[src/rtl/reaction_pkg.sv]
// Shared types and constants for the reaction-timer round sequencer.
// Latency: n/a (declarations only).
// Backpressure: n/a (declarations only).
package reaction_pkg;

    localparam int TIME_W  = 20;
    localparam int TOTAL_W = 24;
    localparam int LED_W   = 10;

    // Phase encodings; these are the values presented on the phase output.
    localparam logic [2:0] PH_IDLE      = 3'd0;
    localparam logic [2:0] PH_ARM       = 3'd1;
    localparam logic [2:0] PH_WAIT_USER = 3'd2;
    localparam logic [2:0] PH_RECORD    = 3'd3;
    localparam logic [2:0] PH_GAP       = 3'd4;
    localparam logic [2:0] PH_FOUL      = 3'd5;
    localparam logic [2:0] PH_FINISH    = 3'd6;

    typedef enum logic [2:0] {
        S_IDLE      = PH_IDLE,
        S_ARM       = PH_ARM,
        S_WAIT_USER = PH_WAIT_USER,
        S_RECORD    = PH_RECORD,
        S_GAP       = PH_GAP,
        S_FOUL      = PH_FOUL,
        S_FINISH    = PH_FINISH
    } state_t;

    localparam logic [TIME_W-1:0] BEST_INIT = 20'hFFFFF;
    localparam logic [LED_W-1:0]  LED_BLANK = '0;

    // Fold a 4-bit random nibble into the 0..9 switch range.
    function automatic logic [3:0] wrap_target(input logic [3:0] r);
        return (r >= 4'd10) ? (r - 4'd10) : r;
    endfunction

endpackage

[src/rtl/target_decode.sv]
// Decodes the target index into a one-hot LED pattern and classifies the switches.
// Latency: purely combinational.
// Backpressure: none.
// Ports: target (0..9), switch (10 user switches) -> led (one-hot target),
//        hit (exactly the target switch set), wrong (any non-target switch set).
module target_decode
    import reaction_pkg::*;
(
    input  logic [3:0]       target,
    input  logic [LED_W-1:0] switch,
    output logic [LED_W-1:0] led,
    output logic             hit,
    output logic             wrong
);

    // Out-of-range targets shift the bit off the top and give a blank display.
    assign led   = (target < 4'd10) ? (10'd1 << target) : LED_BLANK;
    assign hit   = (led != LED_BLANK) && (switch == led);
    assign wrong = |(switch & ~led);

endmodule

[src/rtl/round_sequencer.sv]
// Reaction-timer session sequencer: random delay, target LED, timing and score keeping.
// Latency: all outputs registered; state and results update one clock after the causing input.
// Backpressure: none; inputs are sampled every cycle, start is ignored in RECORD/GAP.
// Ports: clk, rst (async, active-high), start, switch, rand_num, count_bin in;
//        clreset (shared counter hold), led, phase, round_idx, last_time, best, total,
//        false_start, done out.
module round_sequencer
    import reaction_pkg::*;
#(
    parameter int          ROUNDS     = 5,
    parameter logic [19:0] TIMEOUT_MS = 20'd9999,
    parameter logic [14:0] MIN_DELAY  = 15'h0400
) (
    input  logic                clk,
    input  logic                rst,
    input  logic                start,
    input  logic [LED_W-1:0]    switch,
    input  logic [14:0]         rand_num,
    input  logic [TIME_W-1:0]   count_bin,
    output logic                clreset,
    output logic [LED_W-1:0]    led,
    output logic [2:0]          phase,
    output logic [2:0]          round_idx,
    output logic [TIME_W-1:0]   last_time,
    output logic [TIME_W-1:0]   best,
    output logic [TOTAL_W-1:0]  total,
    output logic                false_start,
    output logic                done
);

    state_t               state_q, state_d;
    logic [TIME_W-1:0]    delay_q;
    logic [3:0]           target_q;
    logic [TIME_W-1:0]    rec_time_q, rec_time_d;
    logic                 arm_entry;
    logic                 clear_results;
    logic                 wait_entry;
    logic                 clreset_d;
    logic                 sw_idle;
    logic                 timed_out;
    logic [LED_W-1:0]     dec_led;
    logic                 dec_hit;
    logic                 dec_wrong;
    logic [TOTAL_W:0]     sum_w;

    target_decode u_target_decode (
        .target (target_q),
        .switch (switch),
        .led    (dec_led),
        .hit    (dec_hit),
        .wrong  (dec_wrong)
    );

    assign sw_idle   = (switch == LED_BLANK);
    assign timed_out = (count_bin >= TIMEOUT_MS);
    assign phase     = state_q;

    always_comb begin
        state_d       = state_q;
        arm_entry     = 1'b0;
        clear_results = 1'b0;
        rec_time_d    = rec_time_q;
        case (state_q)
            S_IDLE, S_FINISH: begin
                if (start && sw_idle) begin
                    state_d       = S_ARM;
                    arm_entry     = 1'b1;
                    clear_results = 1'b1;
                end
            end
            S_FOUL: begin
                // Retrying after a foul continues the same session.
                if (start && sw_idle) begin
                    state_d   = S_ARM;
                    arm_entry = 1'b1;
                end
            end
            S_ARM: begin
                if (start) begin
                    state_d   = S_ARM;
                    arm_entry = 1'b1;
                end else if (!sw_idle) begin
                    state_d = S_FOUL;
                end else if (!clreset && (count_bin == delay_q)) begin
                    state_d = S_WAIT_USER;
                end
            end
            S_WAIT_USER: begin
                if (start) begin
                    state_d   = S_ARM;
                    arm_entry = 1'b1;
                end else if (dec_wrong) begin
                    state_d = S_FOUL;
                end else if (dec_hit) begin
                    state_d    = S_RECORD;
                    rec_time_d = timed_out ? TIMEOUT_MS : count_bin;
                end else if (timed_out) begin
                    state_d    = S_RECORD;
                    rec_time_d = TIMEOUT_MS;
                end
            end
            S_RECORD: begin
                state_d = S_GAP;
            end
            S_GAP: begin
                if (sw_idle) begin
                    if (round_idx == 3'(ROUNDS)) begin
                        state_d = S_FINISH;
                    end else begin
                        state_d   = S_ARM;
                        arm_entry = 1'b1;
                    end
                end
            end
            default: begin
                state_d = S_IDLE;
            end
        endcase

        wait_entry = (state_d == S_WAIT_USER) && (state_q != S_WAIT_USER);

        // The counter runs only while settled in ARM or WAIT_USER; every entry
        // into either holds it for one cycle so timing starts from zero.
        clreset_d = 1'b1;
        if (((state_d == S_ARM) && !arm_entry) ||
            ((state_d == S_WAIT_USER) && !wait_entry)) begin
            clreset_d = 1'b0;
        end
    end

    // Saturating accumulate; the carry bit flags overflow of the 24-bit total.
    assign sum_w = {1'b0, total} + {5'd0, rec_time_q};

    always_ff @(posedge clk or posedge rst) begin
        if (rst) begin
            state_q     <= S_IDLE;
            delay_q     <= '0;
            target_q    <= '0;
            rec_time_q  <= '0;
            clreset     <= 1'b1;
            led         <= LED_BLANK;
            false_start <= 1'b0;
            done        <= 1'b0;
        end else begin
            state_q     <= state_d;
            rec_time_q  <= rec_time_d;
            clreset     <= clreset_d;
            led         <= (state_d == S_WAIT_USER) ? dec_led : LED_BLANK;
            false_start <= (state_d == S_FOUL);
            done        <= (state_d == S_FINISH);
            if (arm_entry) begin
                delay_q  <= {5'd0, rand_num | MIN_DELAY};
                target_q <= wrap_target(rand_num[3:0]);
            end
        end
    end

    // Session results: cleared on a fresh session, updated during the single RECORD cycle.
    always_ff @(posedge clk or posedge rst) begin
        if (rst) begin
            round_idx <= '0;
            last_time <= '0;
            total     <= '0;
            best      <= BEST_INIT;
        end else if (clear_results) begin
            round_idx <= '0;
            last_time <= '0;
            total     <= '0;
            best      <= BEST_INIT;
        end else if (state_q == S_RECORD) begin
            round_idx <= round_idx + 3'd1;
            last_time <= rec_time_q;
            total     <= sum_w[TOTAL_W] ? {TOTAL_W{1'b1}} : sum_w[TOTAL_W-1:0];
            if (rec_time_q < best) begin
                best <= rec_time_q;
            end
        end
    end

endmodule

[config.mk]
export PLATFORM = asap7
export DESIGN_NAME = round_sequencer
export DESIGN_NICKNAME = d
export VERILOG_FILES = /design/src/rtl/reaction_pkg.sv /design/src/rtl/target_decode.sv /design/src/rtl/round_sequencer.sv
export SDC_FILE = /design/constraint.sdc
export NUM_CORES = 1
export LEC_CHECK = 0
export BUFFER_PORTS_ARGS = -buffer_cell BUFx3_ASAP7_75t_R
export CAP_MARGIN = 10
export CORE_MARGIN = 1
export CORE_UTILIZATION = 52
export CORNER = TC
export CTS_BUF_LIST = BUFx16f_ASAP7_75t_R
export CTS_CLUSTER_DIAMETER = 20
export DETAILED_ROUTE_END_ITERATION = 16
export GPL_TIMING_DRIVEN = 0
export MAX_ROUTING_LAYER = M5
export PLACE_DENSITY = 0.79
export SYNTH_ARGS = -nofsm -noshare
export SYNTH_HDL_FRONTEND = slang
export SYNTH_SLANG_ARGS = --single-unit
[constraint.sdc]
# times in ps, capacitances in fF
create_clock -name clk -period 520 [get_ports clk]
set_input_delay 104 -clock clk [delete_from_list [all_inputs] [get_ports clk]]
set_output_delay 104 -clock clk [all_outputs]
set_load 5 [all_outputs]
==> flow_summary_export.csv, run 1 <==
group,metric,value,unit
status,status,"completed",
clock_network,cts_setup_buffers,0,
yosys,syn_inst,740,
routing,wl_m2,758,um
clock_network,path_clk_slew,13,ps
layout,drive_above_1_share,35.7,%
yosys,yosysUniqueCellTypes,44,
worst_setup_path,cp_num_buf_inv,4,
routing,highest_layer,"M5",
place,hpwl,1720,um
routing,drt_pass1_iterations,4,
yosys,synthesis.area,100,sq um
clock_network,cts_root_buf,"BUFx16f",
worst_setup_path,max_stage_delay,51,ps
place,gp_congestion,0.674,
die,start_util,52.5,%
routing,wl_m3,1110,um
sta,max_slew_margin,59.6,%
die,chipWidth,15.9,um
worst_setup_path,crit_fanout,10,
worst_setup_path,path_cells,"BUFx3, OR4x1, NOR3x1, AND5x1, BUFx3, NOR2x1, AO21x1, OA21x2, BUFx3, BUFx6f, AOI22x1",
routing,post_drt_wl_per_cell,2.00,um
worst_setup_path,critPathArrivalTime,454,ps
routing,drt-initial-drc-count,184,
yosys,yosysWarnings,1,
yosys,synth_ff_type,"DFFASRHQNx1",
run,cap_violations,0,
worst_setup_path,crit_family,"simple AND/OR/NAND/NOR gates",
layout,final_util,64.5,%
layout,num_antenna_cells,0,
sta,maxSlewViolCount,0,
routing,dr_total_vias,7627,
routing,postRouteAntennaNets,0,
power,peakVddDrop,2390,uV
yosys,ys_seq_area_share,39.4,%
place,portBuffers,122,
grt,grt_pass1_vias,6941,
place,dp.cells,1074,
power,power.leakage,115,nW
sta,worst_pin_slew,129,ps
grt,groute.usage.overall,13.9,%
clock_network,clock-sinks,104,
power,power.density,5350,mW/mm^2
worst_setup_path,startpoint_type,"input pin",
yosys,async_reset_ff_share,100,%
die,num_rows,51,
clock_network,holdBufCountCts,0,
die,dieArea,252,sq um
layout,area_delta_synth_final,22.9,%
power,p_int,0.000433,W
worst_setup_path,startpoint,"switch[0]",
sta,finalCritPeriodShare,82.5,%
sta,tns,0,ps
hold_path,hp-start,"best[1]",
sta,finalClockSkew,4.67,ps
worst_setup_path,r2r-start,"rec_time_q[1]",
layout,final_cells,1090,
clock_network,cts_made_buffers,9,
routing,viasPerCell,7.00,
die,fp.dieH,15.9,um
grt,grt_pass1_wl,3420,um
sta,hold_viol,0,
worst_setup_path,critPathSlowestCell,"AND5x1",
worst_setup_path,cp_common_cell,"BUFx3",
sta,finalSetupViolations,0,
clock_network,ctsResizeCount,0,
hold_path,worstHoldPathType,"flop to flop",
power,netSwitchingPower,0.000224,W
worst_setup_path,cp.required,544,ps
sta,max_freq,2.33,GHz
clock_network,cts_tree,"built",
clock_network,clk_latency,50,ps
grt,overflow,0,
layout,fin_nets,1032,
sta,grt_setup_unrepaired,"no",
clock_network,htreeDepth,3,
grt,grt_max_degree,41,
yosys,syn-mean-instance-area,0.135,sq um
worst_setup_path,critPathCaptureType,"flop",
routing,drc,0,
yosys,synth-seq-cells,104,
power,swShare,34.1,%
routing,wl,2180,um
worst_setup_path,worstSetupPathType,"input pin to flop",
clock_network,cts_buffer_depth,2,
routing,dr_wl_m4,242,um
die,core_area,190,sq um
sta,min_period,429,ps
die,ioPinCount,131,
power,power_frac_seq,35.1,%
power,comb_power_share,30.9,%
power,p_clk_share,34.0,%
==> routing by layer <==
metal  vias up  track usage [%]
M5           0             3.03
M4          81             2.98
M2        4120             23.9
M6           0                -
M1        2889                -
M7           -                -
M3         537             22.3
==> registers in the layout, summed over array words and instances (netlist names) <==
register and cells:
total 24, best 15, delay_q 14, last_time 14
rec_time_q 14, led 10, target_q 4, phase 3
round_idx 3, clreset 1, done 1, false_start 1
==> stage by stage <==
step | power (W) | area [sq um] | worst slack [ps] | hold slack [ps]
2_1_floorplan | 0.000400 | 105 | 103 | 55.2
5_1_grt | 0.000676 | 123 | 81.2 | 59.7
3_3_place_gp | 0.000433 | 118 | 43.4 | 57.0
4_1_cts | 0.000658 | 123 | 97.1 | 57.0
3_5_place_dp | 0.000436 | 119 | 45.1 | 57.4
6_report | 0.000657 | 123 | 90.8 | 57.3
==> synth_stat cells (11+ instances only) <==
| library cell | n | share of area, % |
|---|---|---|
| INVx1 | 111 | 4.9 |
| DFFASRHQNx1 | 104 | 39 |
| AO21x1 | 52 | 4.6 |
| OR3x1 | 50 | 4.4 |
| BUFx2 | 40 | 2.9 |
| XNOR2x2 | 33 | 5.3 |
| OA21x2 | 32 | 3.3 |
| NAND2x1 | 31 | 2.7 |
| NOR2x1 | 31 | 2.7 |
| OAI21x1 | 23 | 2.7 |
| AND3x1 | 21 | 1.8 |
| OA211x2 | 21 | 2.5 |
| AND2x2 | 20 | 1.8 |
| AOI22x1 | 19 | 2.8 |
| OR2x2 | 19 | 1.7 |
| OR4x1 | 19 | 1.9 |
| BUFx3 | 13 | 1.1 |
| MAJx2 | 12 | 1.6 |
| AND4x1 | 11 | 1.1 |
==> layout by cell type (no fill, tap or decap), types with 3 or more instances in the layout <==
cell	synthesis	routed
BUFx2	40	40
OA21x2	32	32
BUFx16f	0	10
AOI21x1	10	10
NOR2x1	31	31
AO221x1	4	4
INVx1	111	111
XNOR2x2	33	33
OR3x1	50	50
MAJx2	12	12
AND2x2	20	20
NAND2x1	31	31
AOI211x1	8	8
NOR3x1	4	4
AO21x1	52	52
AND5x1	4	4
AOI22x1	19	19
INVx2	1	3
OAI21x1	23	23
OR4x1	19	19
XOR2x2	6	6
OA211x2	21	21
OR2x2	19	19
TIELOx1	1	6
AO32x1	5	5
TIEHIx1	1	104
OR5x1	4	4
BUFx3	13	135
AO22x1	10	10
AND3x1	21	21
AND4x1	11	11
DFFASRHQNx1	104	104
==> final timing paths <==
path | end | slack [ps] | depth (start not counted)
setup / recovery | best[9] | 91 | 11
hold / removal | best[1] | 57 | 1
setup reg to reg | total[6] | 102 | 9
hold reg to reg | best[1] | 57 | 1
max in group asynchronous | best[7] | 285 | 4
min in group asynchronous | round_idx[2] | 78 | 2
==> power groups by stage <==
stage	registers, W	clock network, W	logic (W)
2_1_floorplan	0.000232	0	0.000168
3_3_place_gp	0.000234	0	0.000198
3_5_place_dp	0.000234	0	0.000202
4_1_cts	0.000231	0.000225	0.000202
5_1_grt	0.000232	0.000232	0.000213
6_report	0.000230	0.000224	0.000203
==> layout make-up <==
cell class	instances	area, sq um
fillers	1000	67.5
multi-input cells	467	51.2
flip-flops and latches	104	39.4
repair buffers	124	11.4
inverters	112	4.94
tie cells	110	4.81
plain buffers	55	4.34
well taps	102	2.97
clock buffers	9	2.89
clock inverters	7	0.802
==> cell families after synthesis <==
family,synth area share [%]
AOI/OAI and AO/OA,22.5
xor gates and xnor gates,6.43
adders and majority gates,1.78
buffers and inverters,9.26
DFF,39.4
other,0.0875
and+or+nand+nor,20.5
(Power assumes the default switching activity.)
==> inputs of run 2 (changes only) <==
--- a/config.mk
+++ b/config.mk
@@ -8,14 +8,14 @@
 export BUFFER_PORTS_ARGS = -buffer_cell BUFx3_ASAP7_75t_R
 export CAP_MARGIN = 10
 export CORE_MARGIN = 1
-export CORE_UTILIZATION = 52
+export CORE_UTILIZATION = 57
 export CORNER = TC
 export CTS_BUF_LIST = BUFx16f_ASAP7_75t_R
 export CTS_CLUSTER_DIAMETER = 20
 export DETAILED_ROUTE_END_ITERATION = 16
 export GPL_TIMING_DRIVEN = 0
 export MAX_ROUTING_LAYER = M5
-export PLACE_DENSITY = 0.79
+export PLACE_DENSITY = 0.82
 export SYNTH_ARGS = -nofsm -noshare
 export SYNTH_HDL_FRONTEND = slang
 export SYNTH_SLANG_ARGS = --single-unit
==> constraint.sdc (replaced) <==
# times in ps, capacitances in fF
create_clock -name clk -period 430 [get_ports clk]
set_input_delay 86 -clock clk [delete_from_list [all_inputs] [get_ports clk]]
set_output_delay 86 -clock clk [all_outputs]
set_load 5 [all_outputs]
==> flow_summary_export.csv, run 2 (synthesized netlist as in run 1, its figures left out) <==
group,metric,value,unit
sta,setup_slack,12.6,ps
sta,finalSetupViolations,0,
grt,groute.usage.overall,15.3,%
routing,dr_total_vias,7699,
routing,wl,2200,um
sta,max_slew_margin,70.6,%
routing,drt-initial-drc-count,248,
routing,drc,0,
clock_network,cts_tree,"built",
clock_network,cts_made_buffers,9,
worst_setup_path,critPathCaptureType,"flop",
worst_setup_path,r2r_cells,9,
layout,layout_common_cells,"BUFx3, INVx1, DFFASRHQNx1, TIEHIx1, AO21x1",
layout,num_antenna_cells,0,
clock_network,path_clk_slew,13,ps
routing,drt_pass1_iterations,4,
worst_setup_path,max_stage_delay,91,ps
layout,fin_nets,1032,
layout,fin_area,123,sq um
place,portBuffers,122,
worst_setup_path,startpoint,"rec_time_q[1]",
hold_path,worstHoldPathType,"input pin to async pin",
die,core_area,171,sq um
layout,final_common_cell,"BUFx3",
sta,max_freq,2.40,GHz
power,power.density,6500,mW/mm^2
clock_network,cts_root_buf,"BUFx16f",
place,hpwl,1730,um
sta,grt_setup_unrepaired,"no",
die,fp.dieH,15.2,um
worst_setup_path,rrSetupSlack,13,ps
sta,maxSlewViolCount,0,
layout,drive_above_1_share,35.8,%
clock_network,clk_latency,51,ps
worst_setup_path,path_cells,"OA211x2, OR4x1, AO21x1, AO21x1, AND2x2, NOR2x1, BUFx2, OA211x2, OA21x2",
layout,final_cells,1084,
routing,dr_wl_m4,250,um
die,dieArea,232,sq um
grt,grt_max_degree,46,
worst_setup_path,worstSetupEndpoint,"total[13]",
layout,reg_top3,"total x24, best x15",
worst_setup_path,r2r_end,"total[13]",
place,postPlaceCellArea,119,sq um
die,ioPinCount,131,
grt,grt_pass1_wl,3440,um
worst_setup_path,cp_num_buf_inv,1,
routing,postRouteAntennaNets,0,
worst_setup_path,worstSetupPathType,"flop to flop",
worst_setup_path,crit_family,"compound AO/OA/AOI/OAI gates",
clock_network,holdBufCountCts,0,
layout,largest_reg_flops,24,
clock_network,htreeDepth,3,
routing,wl_m3,1130,um
status,status,"completed",
clock_network,cts_setup_buffers,0,
power,peakVddDrop,2620,uV
sta,min_period,417,ps
worst_setup_path,crit_fanout,10,
place,dp.cells,1068,
die,start_util,58.5,%
clock_network,cts_buffer_depth,2,
sta,hold_viol,0,
worst_setup_path,critPathArrivalTime,448,ps
clock_network,ctsResizeCount,0,
routing,post_drt_wl_per_cell,2.03,um
routing,viasPerCell,7.10,
die,num_rows,48,
die,chipWidth,15.2,um
sta,worst_pin_slew,94.1,ps
worst_setup_path,worst-path-stages,9,
place,dp_slack,-28.7,ps
layout,regMostFlops,"total",
place,gp_congestion,0.673,
worst_setup_path,r2r-start,"rec_time_q[1]",
sta,finalClockSkew,5.79,ps
sta,finalCritPeriodShare,97.1,%
routing,wl_m2,755,um
run,cap_violations,0,
power,power.leakage,116,nW
worst_setup_path,startpoint_type,"flop",
grt,overflow,0,
clock_network,clock-sinks,104,
worst_setup_path,critPathSlowestCell,"DFFASRHQNx1",
worst_setup_path,cp.required,460,ps
grt,grt_pass1_vias,6919,
sta,tns,0,ps
layout,area_delta_synth_final,23.1,%
-- run 2: per-stage QoR --
stage | power [W] | hold slack [ps] | util [%]
5_1_grt | 0.000823 | 50.6 | 72.0
2_1_floorplan | 0.000484 | 55.2 | -
3_3_place_gp | 0.000523 | 57.1 | 69.2
3_5_place_dp | 0.000528 | 57.3 | 69.7
6_report | 0.000800 | 49.8 | 72.0
4_1_cts | 0.000800 | 50.7 | 72.0
-- run 2: worst min path at each step --
stage | from | depth (start not counted) | slack [ps] | end
after CTS | rst | 2 | 51 | total[22]
after floorplan | best[0] | 1 | 55 | best[0]
after global placement | best[1] | 1 | 57 | best[1]
after detailed placement | best[1] | 1 | 57 | best[1]
final | rst | 2 | 50 | total[22]
after global routing | rst | 2 | 51 | total[22]
-- run 2: final cells by class --
type / count / area [sq um]
tie cells: 110 / 4.81
clock inverters: 7 / 1.06
repair buffers: 124 / 11.5
fillers: 949 / 47.7
plain buffers: 55 / 4.34
inverters: 112 / 4.94
multi-input cells: 467 / 51.2
flip-flops and latches: 104 / 39.4
well taps: 96 / 2.80
clock buffers: 9 / 2.89
-- run 2: power by group --
| part | switching, W | internal (W) | total (W) |
|---|---|---|---|
| Clock | 0.000122 | 0.000153 | 0.000275 |
| Combinational | 0.000130 | 0.000117 | 0.000247 |
| Sequential | 0.0000228 | 0.000255 | 0.000278 |
| Total | 0.000275 | 0.000525 | 0.000800 |
-- run 2: routing by layer --
layer	share of wire (%)	track usage, %	vias to the layer above
M1	-	-	2889
M2	34	25.9	4183
M3	51	24.8	542
M4	11	3.49	85
M5	2.8	2.84	0
M6	0	-	0
M7	0	-	-
-- run 2: worst reg2reg max path, stage by stage, from the launching register on --
cell	delay, ps
DFFASRHQNx1	91
OA211x2	64
OR4x1	47
AO21x1	28
AO21x1	26
AND2x2	29
NOR2x1	16
BUFx2	39
OA211x2	38
OA21x2	21
==> inputs of run 3 (changes only) <==
--- a/config.mk
+++ b/config.mk
@@ -5,10 +5,11 @@
 export SDC_FILE = /design/constraint.sdc
 export NUM_CORES = 1
 export LEC_CHECK = 0
+export ABC_AREA = 1
 export BUFFER_PORTS_ARGS = -buffer_cell BUFx3_ASAP7_75t_R
 export CAP_MARGIN = 10
 export CORE_MARGIN = 1
-export CORE_UTILIZATION = 57
+export CORE_UTILIZATION = 58
 export CORNER = TC
 export CTS_BUF_LIST = BUFx16f_ASAP7_75t_R
 export CTS_CLUSTER_DIAMETER = 20
==> flow_summary_export.csv, run 3 <==
group,metric,value,unit
clock_network,holdBufCountCts,0,
power,p_int,0.000597,W
sta,grt_setup_unrepaired,"no",
yosys,synthesis.area,113,sq um
layout,num_antenna_cells,0,
grt,groute.usage.overall,14.2,%
layout,regMostFlops,"total",
grt,grt_max_degree,41,
clock_network,cts_made_buffers,9,
sta,max_slew_margin,69.9,%
die,start_util,58.9,%
yosys,syn-mean-instance-area,0.130,sq um
routing,drc,0,
power,swShare,40.5,%
place,dp.cells,1207,
worst_setup_path,r2r-start,"target_q[1]",
layout,layout_common_cells,"INVx1, BUFx3, DFFASRHQNx1, TIEHIx1, NOR2x1",
place,gp_congestion,0.643,
status,status,"completed",
yosys,synthTopCellsByArea,"DFFASRHQNx1, AOI21x1, NOR2x1, OAI21x1, INVx1",
power,power_frac_seq,30.5,%
hold_path,worstHoldPathType,"input pin to async pin",
worst_setup_path,crit_fanout,10,
die,chipWidth,16.0,um
sta,finalClockSkew,5.85,ps
power,peakVddDrop,3510,uV
power,netSwitchingPower,0.000406,W
clock_network,cts_buffer_depth,2,
routing,wl_m2,803,um
sta,worst_pin_slew,96.3,ps
grt,grt_pass1_vias,7580,
power,power.density,7350,mW/mm^2
yosys,yosysWarnings,1,
sta,max_freq,2.60,GHz
layout,final_cells,1223,
grt,overflow,0,
worst_setup_path,cp.required,460,ps
layout,area_delta_synth_final,20.8,%
clock_network,clk_latency,51,ps
power,p_clk_share,28.3,%
layout,fin_nets,1165,
die,num_rows,51,
layout,final_common_cell,"INVx1",
yosys,yosysTopAreaCellShare,34.9,%
yosys,yosysUniqueCellTypes,43,
sta,setup_slack,46.0,ps
worst_setup_path,critPathCaptureType,"flop",
worst_setup_path,startpoint,"target_q[1]",
yosys,synth_top_cell_by_area,"DFFASRHQNx1",
die,dieArea,255,sq um
routing,drt-initial-drc-count,80,
routing,dr_wl_m4,181,um
sta,finalCritPeriodShare,89.3,%
clock_network,cts_root_buf,"BUFx16f",
power,power.leakage,128,nW
yosys,async_reset_ff_share,100,%
routing,drt_pass1_iterations,4,
worst_setup_path,worstSetupPathType,"flop to flop",
worst_setup_path,critPathArrivalTime,414,ps
worst_setup_path,path_cells,"NAND2x2, NOR2x1, NOR2x1, NOR2x1, NAND2x2, NOR2x2, NAND2x2, NOR2x2, NAND2x2, BUFx12f, AO22x2",
yosys,yosys-top-cells-count,"INVx1, DFFASRHQNx1, NOR2x1",
layout,reg_top3,"total x24, best x15",
clock_network,cts_setup_buffers,0,
grt,grt_pass1_wl,3560,um
layout,drive_above_1_share,29.4,%
worst_setup_path,critPathSlowestCell,"DFFASRHQNx1",
clock_network,path_clk_slew,16,ps
routing,wl,2200,um
sta,min_period,384,ps
die,fp.dieH,16.0,um
routing,viasPerCell,6.58,
die,ioPinCount,131,
power,comb_power_share,41.2,%
sta,hold_viol,0,
place,hpwl,1800,um
worst_setup_path,startpoint_type,"flop",
clock_network,htreeDepth,3,
routing,postRouteAntennaNets,0,
sta,maxSlewViolCount,0,
worst_setup_path,r2r_cells,11,
routing,wl_m3,1140,um
clock_network,cts_tree,"built",
layout,final_util,71.1,%
worst_setup_path,max_stage_delay,91,ps
yosys,yosys.cell_count.top_type,"INVx1",
yosys,synth-seq-cells,104,
clock_network,clock-sinks,104,
place,portBuffers,123,
yosys,synth_ff_type,"DFFASRHQNx1",
routing,post_drt_wl_per_cell,1.80,um
yosys,syn_inst,872,
yosys,ys_seq_area_share,34.9,%
sta,tns,0,ps
sta,finalSetupViolations,0,
worst_setup_path,cp_common_cell,"NAND2x2",
die,core_area,192,sq um
layout,largest_reg_flops,24,
clock_network,ctsResizeCount,0,
run,cap_violations,0,
routing,dr_total_vias,8046,
place,dp_slack,23.0,ps
## run 3: cell count changes in the layout (fill, tap and decap cells not counted), moves of 21 or more
cell     delta
NOR2x1     +60
XOR2x2     +25
OAI21x1    +39
OA21x2     -26
OR3x1      -44
BUFx2      -21
NAND2x1    +42
INVx1      +44
OA211x2    -21
AOI21x1    +60
## run 3: power by group through the flow
stage / clock network, W / logic (W) / registers [W]
after floorplan: 0 / 0.000353 / 0.000308
after global placement: 0 / 0.000406 / 0.000311
after detailed placement: 0 / 0.000412 / 0.000311
after CTS: 0.000287 / 0.000414 / 0.000306
after global routing: 0.000294 / 0.000433 / 0.000308
final: 0.000284 / 0.000413 / 0.000306
## run 3: cells by family (layout without fill, tap and decap cells)
kind of cell / after synthesis / in the layout / share of synthesized area [%]
other: 2 / 110 / 0.0774
AND/OR/NAND/NOR: 285 / 285 / 25.0
buffers and inverters: 211 / 352 / 10.5
AO/OA/AOI/OAI: 216 / 216 / 22.1
adder cells (fa/ha/maj): 10 / 10 / 1.23
XOR/XNOR: 44 / 44 / 6.24
flip-flops: 104 / 104 / 34.9
## run 3: final cells by class
| type | count | area, sq um |
|---|---|---|
| well taps | 102 | 2.97 |
| clock buffers | 9 | 2.89 |
| flip-flops and latches | 104 | 39.4 |
| clock inverters | 7 | 1.21 |
| fillers | 1099 | 55.4 |
| repair buffers | 125 | 11.6 |
| plain buffers | 42 | 4.16 |
| multi-input cells | 555 | 61.6 |
| inverters | 169 | 7.77 |
| tie cells | 110 | 4.81 |
## run 3: path summary, 6_finish.rpt
check	slack, ps	to
setup / recovery	46	rec_time_q[6]
hold / removal	51	delay_q[6]
setup reg to reg	46	rec_time_q[6]
hold reg to reg	60	last_time[8]
max in group asynchronous	239	best[18]
min in group clk	54	delay_q[4]
## run 3: per-stage QoR
step	power [W]	hold slack (ps)	instance area [sq um]
detailed placement	0.000723	59.8	132
global route	0.00104	51.0	136
global placement	0.000717	60.4	131
CTS	0.00101	49.3	136
floorplan	0.000661	54.3	118
finish	0.00100	50.7	136
## run 3: critical path, delay by kind of cell, from the launching register on
| kind | cells | cell delay (ps) |
|---|---|---|
| simple gates | 9 | 216 |
| compound gates | 1 | 24 |
| buf+inv | 1 | 28 |
| flops | 1 | 91 |
## run 3: per-layer routing
layer	vias to the layer above	GRT usage, %	share of wire (%)
M1	3111	-	-
M2	4435	24.2	36
M3	424	23.7	52
M4	76	2.19	8.2
M5	0	3.03	3.6
M6	0	-	0
M7	-	-	0
